## src/rtl/wait_timer_pkg.sv

```systemverilog
// wait_timer_pkg: shared FSM encoding and default sizing for the wait timer arbiter
package wait_timer_pkg;
  typedef enum logic [1:0] {IDLE, RUN, DONE} state_t;
  localparam int NUM_REQ_DEF = 4;
  localparam int TICK_CYCLES_DEF = 100_000_000;
  localparam int DUR_W_DEF = 8;
endpackage

```

## src/rtl/tick_prescaler.sv

```systemverilog
// tick_prescaler: free-running divider that pulses tick on its last count
// clk/reset: clock and async active-high reset
// clr: synchronous clear to zero, en: count enable, tick: one-cycle pulse at TICK_CYCLES-1
module tick_prescaler #(
  parameter int TICK_CYCLES = wait_timer_pkg::TICK_CYCLES_DEF
) (
  input  logic clk,
  input  logic reset,
  input  logic clr,
  input  logic en,
  output logic tick
);
  localparam int CW = $clog2(TICK_CYCLES);
  logic [CW-1:0] cnt;
  assign tick = en && cnt == CW'(TICK_CYCLES - 1);
  always_ff @(posedge clk or posedge reset)
    if (reset) cnt <= '0;
    else if (clr) cnt <= '0;
    else if (en) cnt <= tick ? '0 : cnt + CW'(1);
endmodule

```

## src/rtl/wait_timer_arbiter.sv

```systemverilog
// wait_timer_arbiter: round-robin sharing of one programmable tick-based wait timer
// clk/reset: clock and async active-high reset
// req: level requests, dur: packed per-requester tick counts sampled at grant, cancel: abort current wait
// grant: one-hot owner of the timer, done: expiry pulse, busy: wait active, remaining: ticks left
module wait_timer_arbiter
  import wait_timer_pkg::*;
#(
  parameter int NUM_REQ = NUM_REQ_DEF,
  parameter int TICK_CYCLES = TICK_CYCLES_DEF,
  parameter int DUR_W = DUR_W_DEF
) (
  input  logic                     clk,
  input  logic                     reset,
  input  logic [NUM_REQ-1:0]       req,
  input  logic [NUM_REQ*DUR_W-1:0] dur,
  input  logic                     cancel,
  output logic [NUM_REQ-1:0]       grant,
  output logic [NUM_REQ-1:0]       done,
  output logic                     busy,
  output logic [DUR_W-1:0]         remaining
);
  localparam int IW = $clog2(NUM_REQ);
  localparam logic [IW-1:0] LAST = IW'(NUM_REQ - 1);
  state_t state, state_n;
  logic [IW-1:0] rr, rr_n, w, w_n, pick, w_next;
  logic [NUM_REQ-1:0] grant_n, done_n;
  logic busy_n, tick, abort;
  logic [DUR_W-1:0] rem_n, dur_sel, rem_load;

  tick_prescaler #(.TICK_CYCLES(TICK_CYCLES)) u_pre (
    .clk   (clk),
    .reset (reset),
    .clr   (state != RUN),
    .en    (state == RUN),
    .tick  (tick)
  );

  // Scan from the highest offset down so the lowest offset from rr wins.
  always_comb begin
    pick = rr;
    for (int i = NUM_REQ - 1; i >= 0; i--)
      if (req[(int'(rr) + i) % NUM_REQ]) pick = IW'((int'(rr) + i) % NUM_REQ);
  end

  assign dur_sel = dur[int'(pick)*DUR_W +: DUR_W];
  assign rem_load = dur_sel == '0 ? DUR_W'(1) : dur_sel;
  assign w_next = w == LAST ? '0 : w + IW'(1);
  assign abort = cancel || !req[w];

  always_comb begin
    state_n = state;
    rr_n = rr;
    w_n = w;
    grant_n = grant;
    done_n = '0;
    busy_n = busy;
    rem_n = remaining;
    case (state)
      IDLE:
        if (|req) begin
          state_n = RUN;
          w_n = pick;
          grant_n = NUM_REQ'(1) << pick;
          busy_n = 1'b1;
          rem_n = rem_load;
        end
      RUN:
        if (abort || (tick && remaining == DUR_W'(1))) begin
          state_n = abort ? IDLE : DONE;
          done_n = abort ? '0 : grant;
          rr_n = w_next;
          grant_n = '0;
          busy_n = 1'b0;
          rem_n = '0;
        end else if (tick) rem_n = remaining - DUR_W'(1);
      default: state_n = IDLE;
    endcase
  end

  always_ff @(posedge clk or posedge reset)
    if (reset) begin
      state <= IDLE;
      rr <= '0;
      w <= '0;
      grant <= '0;
      done <= '0;
      busy <= 1'b0;
      remaining <= '0;
    end else begin
      state <= state_n;
      rr <= rr_n;
      w <= w_n;
      grant <= grant_n;
      done <= done_n;
      busy <= busy_n;
      remaining <= rem_n;
    end
endmodule

```

## config.mk

```make
export PLATFORM = ihp-sg13g2
export DESIGN_NAME = wait_timer_arbiter
export DESIGN_NICKNAME = d
export VERILOG_FILES = /design/src/rtl/wait_timer_pkg.sv /design/src/rtl/tick_prescaler.sv /design/src/rtl/wait_timer_arbiter.sv
export SDC_FILE = /design/constraint.sdc
export NUM_CORES = 1
export LEC_CHECK = 0
export ABC_AREA = 1
export BUFFER_PORTS_ARGS = -buffer_cell sg13g2_buf_2
export CORE_ASPECT_RATIO = 2
export CORE_MARGIN = 25
export CORE_UTILIZATION = 44
export CTS_CLUSTER_SIZE = 8
export DETAILED_ROUTE_END_ITERATION = 6
export GPL_TIMING_DRIVEN = 0
export PLACE_DENSITY_LB_ADDON = 0.08
export REMOVE_ABC_BUFFERS = 1
export SLEW_MARGIN = 15
export SYNTH_ARGS = -nofsm -noshare
export SYNTH_HDL_FRONTEND = slang
export SYNTH_SLANG_ARGS = --single-unit
```

## constraint.sdc

```tcl
create_clock -name clk -period 4.61 [get_ports clk]
set_input_delay 0.922 -clock clk [delete_from_list [all_inputs] [get_ports clk]]
set_output_delay 0.922 -clock clk [all_outputs]
set_load 0.02 [all_outputs]
```

==> results.cfg, run 1 <==
[cts]
numCtsBuffers = 9
cts_root_buffer = buf_8
ctsResizeCount = 0
cts_buffer_depth = 2
clock_sinks = 50
cts-hold-fix-buffers = 0
cts_setup_buffers = 0
htreeDepth = 3
clkSlewWorstSetupHoldPaths_ps = 30
clk_latency_ps = 170
tritoncts = built

[layout]
fin_cells = 498
syn_to_final_growth_pct = 14.6
n_fill_cell = 769
seq_area_mm2 = 0.00245
multi_input_area_mm2 = 0.00266
nets = 533
fin_util_pct = 52.1
diodes = 0
drive_gt1_share_pct = 19.5

[synthesis]
synth_top_area_cell = dfrbpq_1
yosys_register_bits = 50
ys.flop_type = dfrbpq_1
postSynthCellCount = 415
synth_top_area_share_pct = 44.4
ys_top_cells_by_count = nand2_1, nor2_1, inv_1
yosysWarnings = 1
yosys-top-cells-area = dfrbpq_1, nand2_1, nor2_1
syn_area_per_cell_um2 = 13.3
syn_area_mm2 = 0.00551
yosysMostFrequentCell = nand2_1
synth.distinct_cells = 29
yosysSeqAreaShare_pct = 44.4

[power_and_ir_drop]
pwr-share-clk_pct = 14.9
switchingPower_uw = 619
pwr-share-comb_pct = 41.1
powerDensity_mw_per_mm2 = 271
p_leak_nw = 378
swShare_pct = 36.1
intPower_mw = 1.10
vdd_drop_max_mv = 2.65
seq_power_share_pct = 44.0

[placement]
io_buffer_count = 55
routabilityCongestion = 0.520
dp.cells = 483
dp_hpwl_um = 9550

[timing]
hold_viol = 0
hold_slack_ps = 282
drv_fanout = 0
skew_ps = 2.43
fin_crit_ps = 2530
max_freq_mhz = 395
fin_setup_tns_ps = 0
grt_setup_unrepaired = no
tightest_slew_ps = 359
slew_headroom_pct = 85.7
period_share_pct = 54.9
setup_viol = 0
drv_slew = 0

[route]
drt_iter0_drc = 177
route.metal3.wl_um = 4460
wire_per_inst_um = 23.2
via_count = 2863
ant_nets = 0
drt_first_pass_iters = 4
drc = 0
wirelength_um = 11600
wl_metal4_um = 367
via_per_inst = 5.75
wl_metal2_um = 6740

[worst_setup_path]
worstPathRequired_ps = 4660
cp-start-kind = primary input
path_class = primary input to flip-flop
reg2reg_to = remaining[0]$_DFFE_PP0P_
reg2regPathDepth = 19
reg2reg_from = rr[0]$_DFFE_PP0P_
critPathCaptureType = flip-flop
path_max_fanout = 8
r2r_slack_ps = 2430
arrival_ps = 2580

[grt]
grt_usage_pct = 6.24
globalRouteOverflowTotal = 0
grt_pass1_vias = 2813
grt_max_degree = 9
grt_pass1_wl_um = 18400
antenna_found_initial = 0

[worst_hold_path]
holdCritStartpoint = u_pre.cnt[0]$_DFF_PP0_
holdCritPathClass = flip-flop to flip-flop
holdPathStages = 1
hold_end = u_pre.cnt[0]$_DFF_PP0_

[die]
row_count = 41
pin_count = 56
initial_utilization_pct = 45.5
dieArea_mm2 = 0.0269
n_tap_cell = 0
die_h_um = 208
coreArea_mm2 = 0.0121
fp.dieW_um = 129

[run_status]
outcome = finished, final reports clean

[flow_run]
cap_violations = 0
-- state kept, by name (all words and copies together) (netlist names) --
register,count
u_pre.cnt,27
remaining,8
done,4
grant,4
rr,2
state,2
w,2
busy,1
-- final cells by class --
class / count / share of cell area (%)
Multi-Input combinational cell: 302 / 42.1
Clock buffer: 9 / 3.36
Timing Repair Buffer: 76 / 10.3
Inverter: 55 / 4.97
Clock inverter: 6 / 0.517
Sequential cell: 50 / 38.8
-- power by group through the flow --
stage          clock [mW]  combinational (mW)  sequential (mW)
6_report            0.256               0.704            0.754
5_1_grt             0.274               0.811            0.762
4_1_cts             0.260               0.717            0.755
3_5_place_dp            0               0.716            0.760
3_3_place_gp            0               0.665            0.765
2_1_floorplan           0               0.462            0.780
-- cells by family after synthesis --
group	after synthesis	share of synthesized area (%)
and+or+nand+nor	253	39.3
buffers and inverters	63	7.31
DFF	50	44.4
AOI/OAI and AO/OA	46	8.19
xor gates and xnor gates	3	0.790
-- layer usage --
metal   share of wire, %  vias to the layer above  GRT usage [%]
Metal1                 -                     1557              -
Metal3                39                       55           8.35
Metal2                58                     1251           17.6
Metal5                 0                        -              0
Metal4               3.2                        0              0
-- worst max path at each step --
stage / startpoint / end / slack [ps] / depth (start not counted)
after floorplan: req[0] / remaining[0]$_DFFE_PP0P_ / 2480 / 18
after global placement: req[2] / remaining[0]$_DFFE_PP0P_ / 2100 / 20
after detailed placement: req[0] / remaining[0]$_DFFE_PP0P_ / 1860 / 19
after CTS: req[0] / remaining[0]$_DFFE_PP0P_ / 2050 / 19
after global routing: req[0] / remaining[0]$_DFFE_PP0P_ / 1850 / 19
final: req[2] / remaining[0]$_DFFE_PP0P_ / 2080 / 20
-- stage by stage --
stage / power, mW / area (µm²) / setup WS (ps)
6_report: 1.71 / 6320 / 2080
4_1_cts: 1.73 / 6320 / 2050
3_3_place_gp: 1.43 / 5920 / 2100
2_1_floorplan: 1.24 / 5420 / 2480
3_5_place_dp: 1.48 / 6070 / 1860
5_1_grt: 1.85 / 6320 / 1850
-- worst max-delay path: stages --
cell     delay, ps
buf_2           70
nand2_1         60
nand2_1         60
nand2_1         60
nand2_1         60
o21ai_1        110
a21oi_2        130
inv_2           40
buf_1          140
buf_1          200
nor2_2         140
nand2_1         60
nand2_1         70
nor2_1         110
nand2_1         70
nor2_1          70
nand2_1         50
nand2_1         40
nand2_1         60
a21oi_1         70
-- cells in the final DEF, fill, tap and decap left out, drive strengths merged --
cell type / n
nor3: 38
nand3: 20
a21o: 3
xnor2: 2
and2: 4
nor2: 77
nor4: 5
dfrbpq: 50
nor2b: 5
a221oi: 1
inv: 61
o21ai: 18
a21oi: 17
and3: 2
nand2: 91
buf: 85
a22oi: 7
nand4: 11
xor2: 1
No activity file was read; power rests on OpenSTA's default activity.
==> inputs of run 2 (changes only) <==
- ABC_AREA: 1 -> 0
- clock period: 4.61 -> 2.1 ns (I/O delays scaled with it)
==> run 2 against run 1 <==
Net effect:
- clock power is 120% higher
- critical endpoint unchanged
- flip-flop and latch count stayed put
- worst setup slack worse by 1900 ps
- hold slack better by 1.6 ps
- clock skew hardly changed
- highest routed layer unchanged
- non-clock buffer count is 3 higher
==> results.cfg, run 2 <==
[worst_setup_path]
worstPathRequired_ps = 2120
arrival_ps = 1910
critical_path.max_stage_delay_ps = 340
path_class = primary input to flip-flop
crit_chain = buf_2, nand2b_1, nor2b_1, a21o_1, buf_1, mux4_1, nor4_1, nand2_1, a221oi_1
slowest_stage = mux4_1
path_max_fanout = 8
critPathCaptureType = flip-flop
cp-start-kind = primary input

[power_and_ir_drop]
powerDensity_mw_per_mm2 = 546
intPower_mw = 2.29
seq_power_share_pct = 52.6
pwr-share-clk_pct = 18.0
vdd_drop_max_mv = 3.95
switchingPower_uw = 851
pwr-share-comb_pct = 29.5
p_leak_nw = 348
swShare_pct = 27.1
p_total_mw = 3.15

[timing]
fin_crit_ps = 1890
setup_viol = 0
grt_setup_unrepaired = no
tightest_slew_ps = 367
max_freq_mhz = 530
hold_viol = 0
drv_slew = 0
period_share_pct = 89.9
slew_headroom_pct = 85.4
skew_ps = 2.67
drv_fanout = 0

[synthesis]
yosysSeqAreaShare_pct = 49.2
yosys_register_bits = 50
ys.flop_type = dfrbpq_1
synth_top_area_cell = dfrbpq_1
yosysMostFrequentCell = dfrbpq_1
synth.distinct_cells = 34
yosys-top-cells-area = dfrbpq_1, mux4_1, nor2_1
postSynthCellCount = 283
synth_top_area_share_pct = 49.2
ys_top_cells_by_count = dfrbpq_1, nor2_1, o21ai_1
yosysWarnings = 1
syn_area_mm2 = 0.00498
syn_area_per_cell_um2 = 17.6

[grt]
grt_max_degree = 9
globalRouteOverflowTotal = 0
grt_pass1_wl_um = 15200
antenna_found_initial = 0
grt_pass1_vias = 2244
grt_usage_pct = 5.61

[layout]
drive_gt1_share_pct = 18.9
largest_register_ff_count = 27
finalInstanceArea_mm2 = 0.00576
multi_input_area_mm2 = 0.00233
reg_top3 = u_pre.cnt x27, remaining x8
top_register = u_pre.cnt
n_fill_cell = 648
final_common_cell = buf_2
mostFrequentLayoutCells = buf_2, dfrbpq_1, nor2_1
nets = 400
syn_to_final_growth_pct = 15.7
seq_area_mm2 = 0.00245
diodes = 0

[route]
wire_per_inst_um = 27.2
drt_first_pass_iters = 4
via_per_inst = 6.09
ant_nets = 0
drt_iter0_drc = 97
via_count = 2222
drc = 0
wirelength_um = 9940

[cts]
clk_latency_ps = 170
cts-hold-fix-buffers = 0
numCtsBuffers = 9
htreeDepth = 3
clkSlewWorstSetupHoldPaths_ps = 30
cts_root_buffer = buf_8
clock_sinks = 50
cts_setup_buffers = 0
tritoncts = built
ctsResizeCount = 0
cts_buffer_depth = 2

[die]
coreArea_mm2 = 0.0110
die_h_um = 200
pin_count = 56
n_tap_cell = 0
fp.dieW_um = 125
dieArea_mm2 = 0.0251
initial_utilization_pct = 45.4
row_count = 39

[placement]
routabilityCongestion = 0.542
io_buffer_count = 55
dp_hpwl_um = 7960
placed_cell_area_mm2 = 0.00552

[flow_run]
cap_violations = 0

[run_status]
outcome = finished, final reports clean

[worst_hold_path]
holdCritPathClass = flip-flop to flip-flop
-- run 2: cell count changes after synthesis, sizes merged, moves of 11 or more --
cell | before | now
nand2b | 0 | 11
nand2 | 91 | 18
xor2 | 1 | 14
inv | 55 | 12
xnor2 | 2 | 13
nor2 | 77 | 42
nor3 | 38 | 7
-- run 2: worst max-delay path: cells and delay by family --
kind / cells / cell delay [ps]
and+or+nand+nor: 4 / 430
buffers and inverters: 2 / 390
muxes: 1 / 340
AOI/OAI and AO/OA: 2 / 330
-- run 2: cell families (layout without fill, tap and decap cells) --
group	after synthesis	after routing	synth area share (%)
AO/OA/AOI/OAI	42	42	8.42
XOR/XNOR	27	27	7.88
buffers and inverters	24	106	4.01
flip-flops	50	50	49.2
multiplexers	10	10	7.26
AND/OR/NAND/NOR	130	130	23.2
-- run 2: layout make-up --
cell class	instances	area share, %
flip-flops and latches	50	42.5
multi-input cells	209	40.4
repair buffers	79	11.7
clock buffers	9	3.69
inverters	12	1.13
clock inverters	6	0.567
-- run 2: layer usage --
metal   routed length, µm  GRT usage [%]  vias up
Metal5                  0              0        -
Metal4                 90              0        0
Metal3               4060           7.68       16
Metal2               5790           15.8     1003
Metal1                  -              -     1203
-- run 2: per-stage QoR --
step / hold slack (ps) / TNS (ps) / setup WS, ps / std cells / utilization (%)
floorplan: 290 / -60.1 / -60.1 / 271 / -
global placement: 272 / -2240 / -532 / 326 / 48.7
detailed placement: 276 / 0 / 24.1 / 350 / 50.3
CTS: 285 / 0 / 211 / 365 / 52.5
global route: 296 / 0 / 78.6 / 365 / 52.5
finish: 283 / 0 / 212 / 365 / 52.5
-- run 2: path summary, 6_finish.rpt --
kind	start	end	slack (ps)	cells past startpoint
worst max-delay path	req[2]	remaining[0]$_DFFE_PP0P_	210	9
worst min-delay path	grant[3]$_DFFE_PP0P_	done[3]$_DFF_PP0_	280	1
worst max register to register	rr[0]$_DFFE_PP0P_	remaining[0]$_DFFE_PP0P_	290	8
worst min register to register	grant[3]$_DFFE_PP0P_	done[3]$_DFF_PP0_	280	1
max in group asynchronous	reset	w[0]$_DFFE_PP0P_	1000	5
min in group asynchronous	reset	u_pre.cnt[2]$_DFF_PP0_	720	4
-- run 2: power groups by stage --
stage                     sequential (mW)  clock [mW]  combinational [mW]
after detailed placement             1.66           0               0.936
after floorplan                      1.69           0               0.591
after global routing                 1.67       0.616                1.01
after global placement               1.67           0               0.889
final                                1.65       0.565               0.928
after CTS                            1.65       0.578               0.937
==> inputs of run 3 (changes only) <==
- BUFFER_PORTS_ARGS: -buffer_cell sg13g2_buf_2 -> unset
- DONT_BUFFER_PORTS: unset -> 1
- RECOVER_POWER: unset -> 25
==> run 3 against run 2 <==
Net effect:
- flip-flop and latch count stayed put
- register-to-register slack better by 30 ps
- core utilization down 4.6 points
- largest power group unchanged
- critical path type is now flip-flop to flip-flop
- clock skew increased by 1.4 ps
- sequential share of layout area is 4.1 points higher
- fmax grew 5.9%
- clock-buffer cell count unchanged
==> results.cfg, run 3 (synthesis gave the netlist of run 2 again) <==
[die]
die_h_um = 200
pin_count = 56
dieArea_mm2 = 0.0251
row_count = 39
initial_utilization_pct = 45.4
n_tap_cell = 0
coreArea_mm2 = 0.0110
fp.dieW_um = 125

[layout]
seq_area_mm2 = 0.00245
nets = 344
final_common_cell = dfrbpq_1
fin_util_pct = 47.9
syn_to_final_growth_pct = 5.58
largest_register_ff_count = 27
mostFrequentLayoutCells = dfrbpq_1, nor2_1, buf_1
reg_top3 = u_pre.cnt x27, remaining x8
multi_input_area_mm2 = 0.00233
top_register = u_pre.cnt
drive_gt1_share_pct = 4.53
diodes = 0
n_fill_cell = 672
fin_cells = 309

[timing]
drv_fanout = 0
max_freq_mhz = 561
hold_slack_ps = 325
fin_crit_ps = 1780
drv_slew = 0
period_share_pct = 84.9
setup_slack_ps = 317
hold_viol = 0
skew_ps = 4.04
grt_setup_unrepaired = no
slew_headroom_pct = 85.3
tightest_slew_ps = 369
setup_viol = 0
fin_setup_tns_ps = 0

[grt]
grt_pass1_vias = 2199
grt_max_degree = 9
grt_usage_pct = 5.67
grt_pass1_wl_um = 15200
globalRouteOverflowTotal = 0
antenna_found_initial = 0

[worst_hold_path]
holdCritPathClass = flip-flop to flip-flop

[power_and_ir_drop]
p_leak_nw = 373
powerDensity_mw_per_mm2 = 584
vdd_drop_max_mv = 3.79

[route]
drt_first_pass_iters = 4
ant_nets = 0
wirelength_um = 9740
via_per_inst = 6.80
wire_per_inst_um = 31.5
drt_iter0_drc = 140
via_count = 2102
drc = 0

[placement]
dp_slack_ps = 167
routabilityCongestion = 0.562
dp_hpwl_um = 7810
io_buffer_count = 0
dp.cells = 294

[cts]
tritoncts = built
clkSlewWorstSetupHoldPaths_ps = 30
cts_setup_buffers = 0
cts_root_buffer = buf_8
clock_sinks = 50
clk_latency_ps = 180
ctsResizeCount = 0
htreeDepth = 3
cts_buffer_depth = 2
cts-hold-fix-buffers = 0
numCtsBuffers = 9

[worst_setup_path]
crit_chain = nand2b_1, nor2b_1, a21o_1, buf_1, mux4_1, nor4_1, nand2_1, a221oi_1
slowest_stage = mux4_1
cp-start-kind = flip-flop
critical_path.max_stage_delay_ps = 340
worstPathRequired_ps = 2130
critPathCaptureType = flip-flop
arrival_ps = 1820
path_max_fanout = 8
path_class = flip-flop to flip-flop

[flow_run]
cap_violations = 0

[run_status]
outcome = finished, final reports clean
-- run 3: through the flow --
| step | area, µm² | power (mW) |
|---|---|---|
| finish | 5250 | 3.07 |
| global route | 5250 | 3.23 |
| CTS | 5250 | 3.10 |
| detailed placement | 5010 | 2.53 |
| global placement | 4840 | 2.48 |
| floorplan | 4840 | 2.28 |
-- run 3: critical path, delay by kind of cell, from the launching register on --
family	cells	cell delay (ps)
buf+inv	1	300
simple gates	4	480
flops	1	220
compound gates	2	310
mux	1	340
-- run 3: cell type report --
cell class              instances  area share [%]
flip-flops and latches         50            46.6
multi-input cells             209            44.3
clock buffers                   9            4.04
repair buffers                 23            3.18
clock inverters                 6           0.622
inverters                      12            1.24
-- run 3: path summary, 6_finish.rpt --
check                      slack (ps)               startpoint  cells after the start                       end
max in group asynchronous         950                    reset                      4         done[0]$_DFF_PP0_
max                               320        rr[0]$_DFFE_PP0P_                      8  remaining[0]$_DFFE_PP0P_
max reg2reg                       320        rr[0]$_DFFE_PP0P_                      8  remaining[0]$_DFFE_PP0P_
min in group asynchronous         570                    reset                      2   u_pre.cnt[26]$_DFF_PP0_
min reg2reg                       330  u_pre.cnt[18]$_DFF_PP0_                      2   u_pre.cnt[18]$_DFF_PP0_
min                               330  u_pre.cnt[18]$_DFF_PP0_                      2   u_pre.cnt[18]$_DFF_PP0_
-- run 3: report_power, final --
part           switching, mW  internal, mW
Clock                  0.244         0.324
Combinational          0.401         0.369
Sequential             0.193          1.54
Total                  0.837          2.23
-- run 3: routing by layer --
metal	up-vias	part of all wire [%]	wire length (µm)	track usage [%]
Metal1	1091	-	-	-
Metal2	975	56	5480	15.5
Metal3	36	42	4100	8.15
Metal4	0	1.6	158	0
Metal5	-	0	0	0
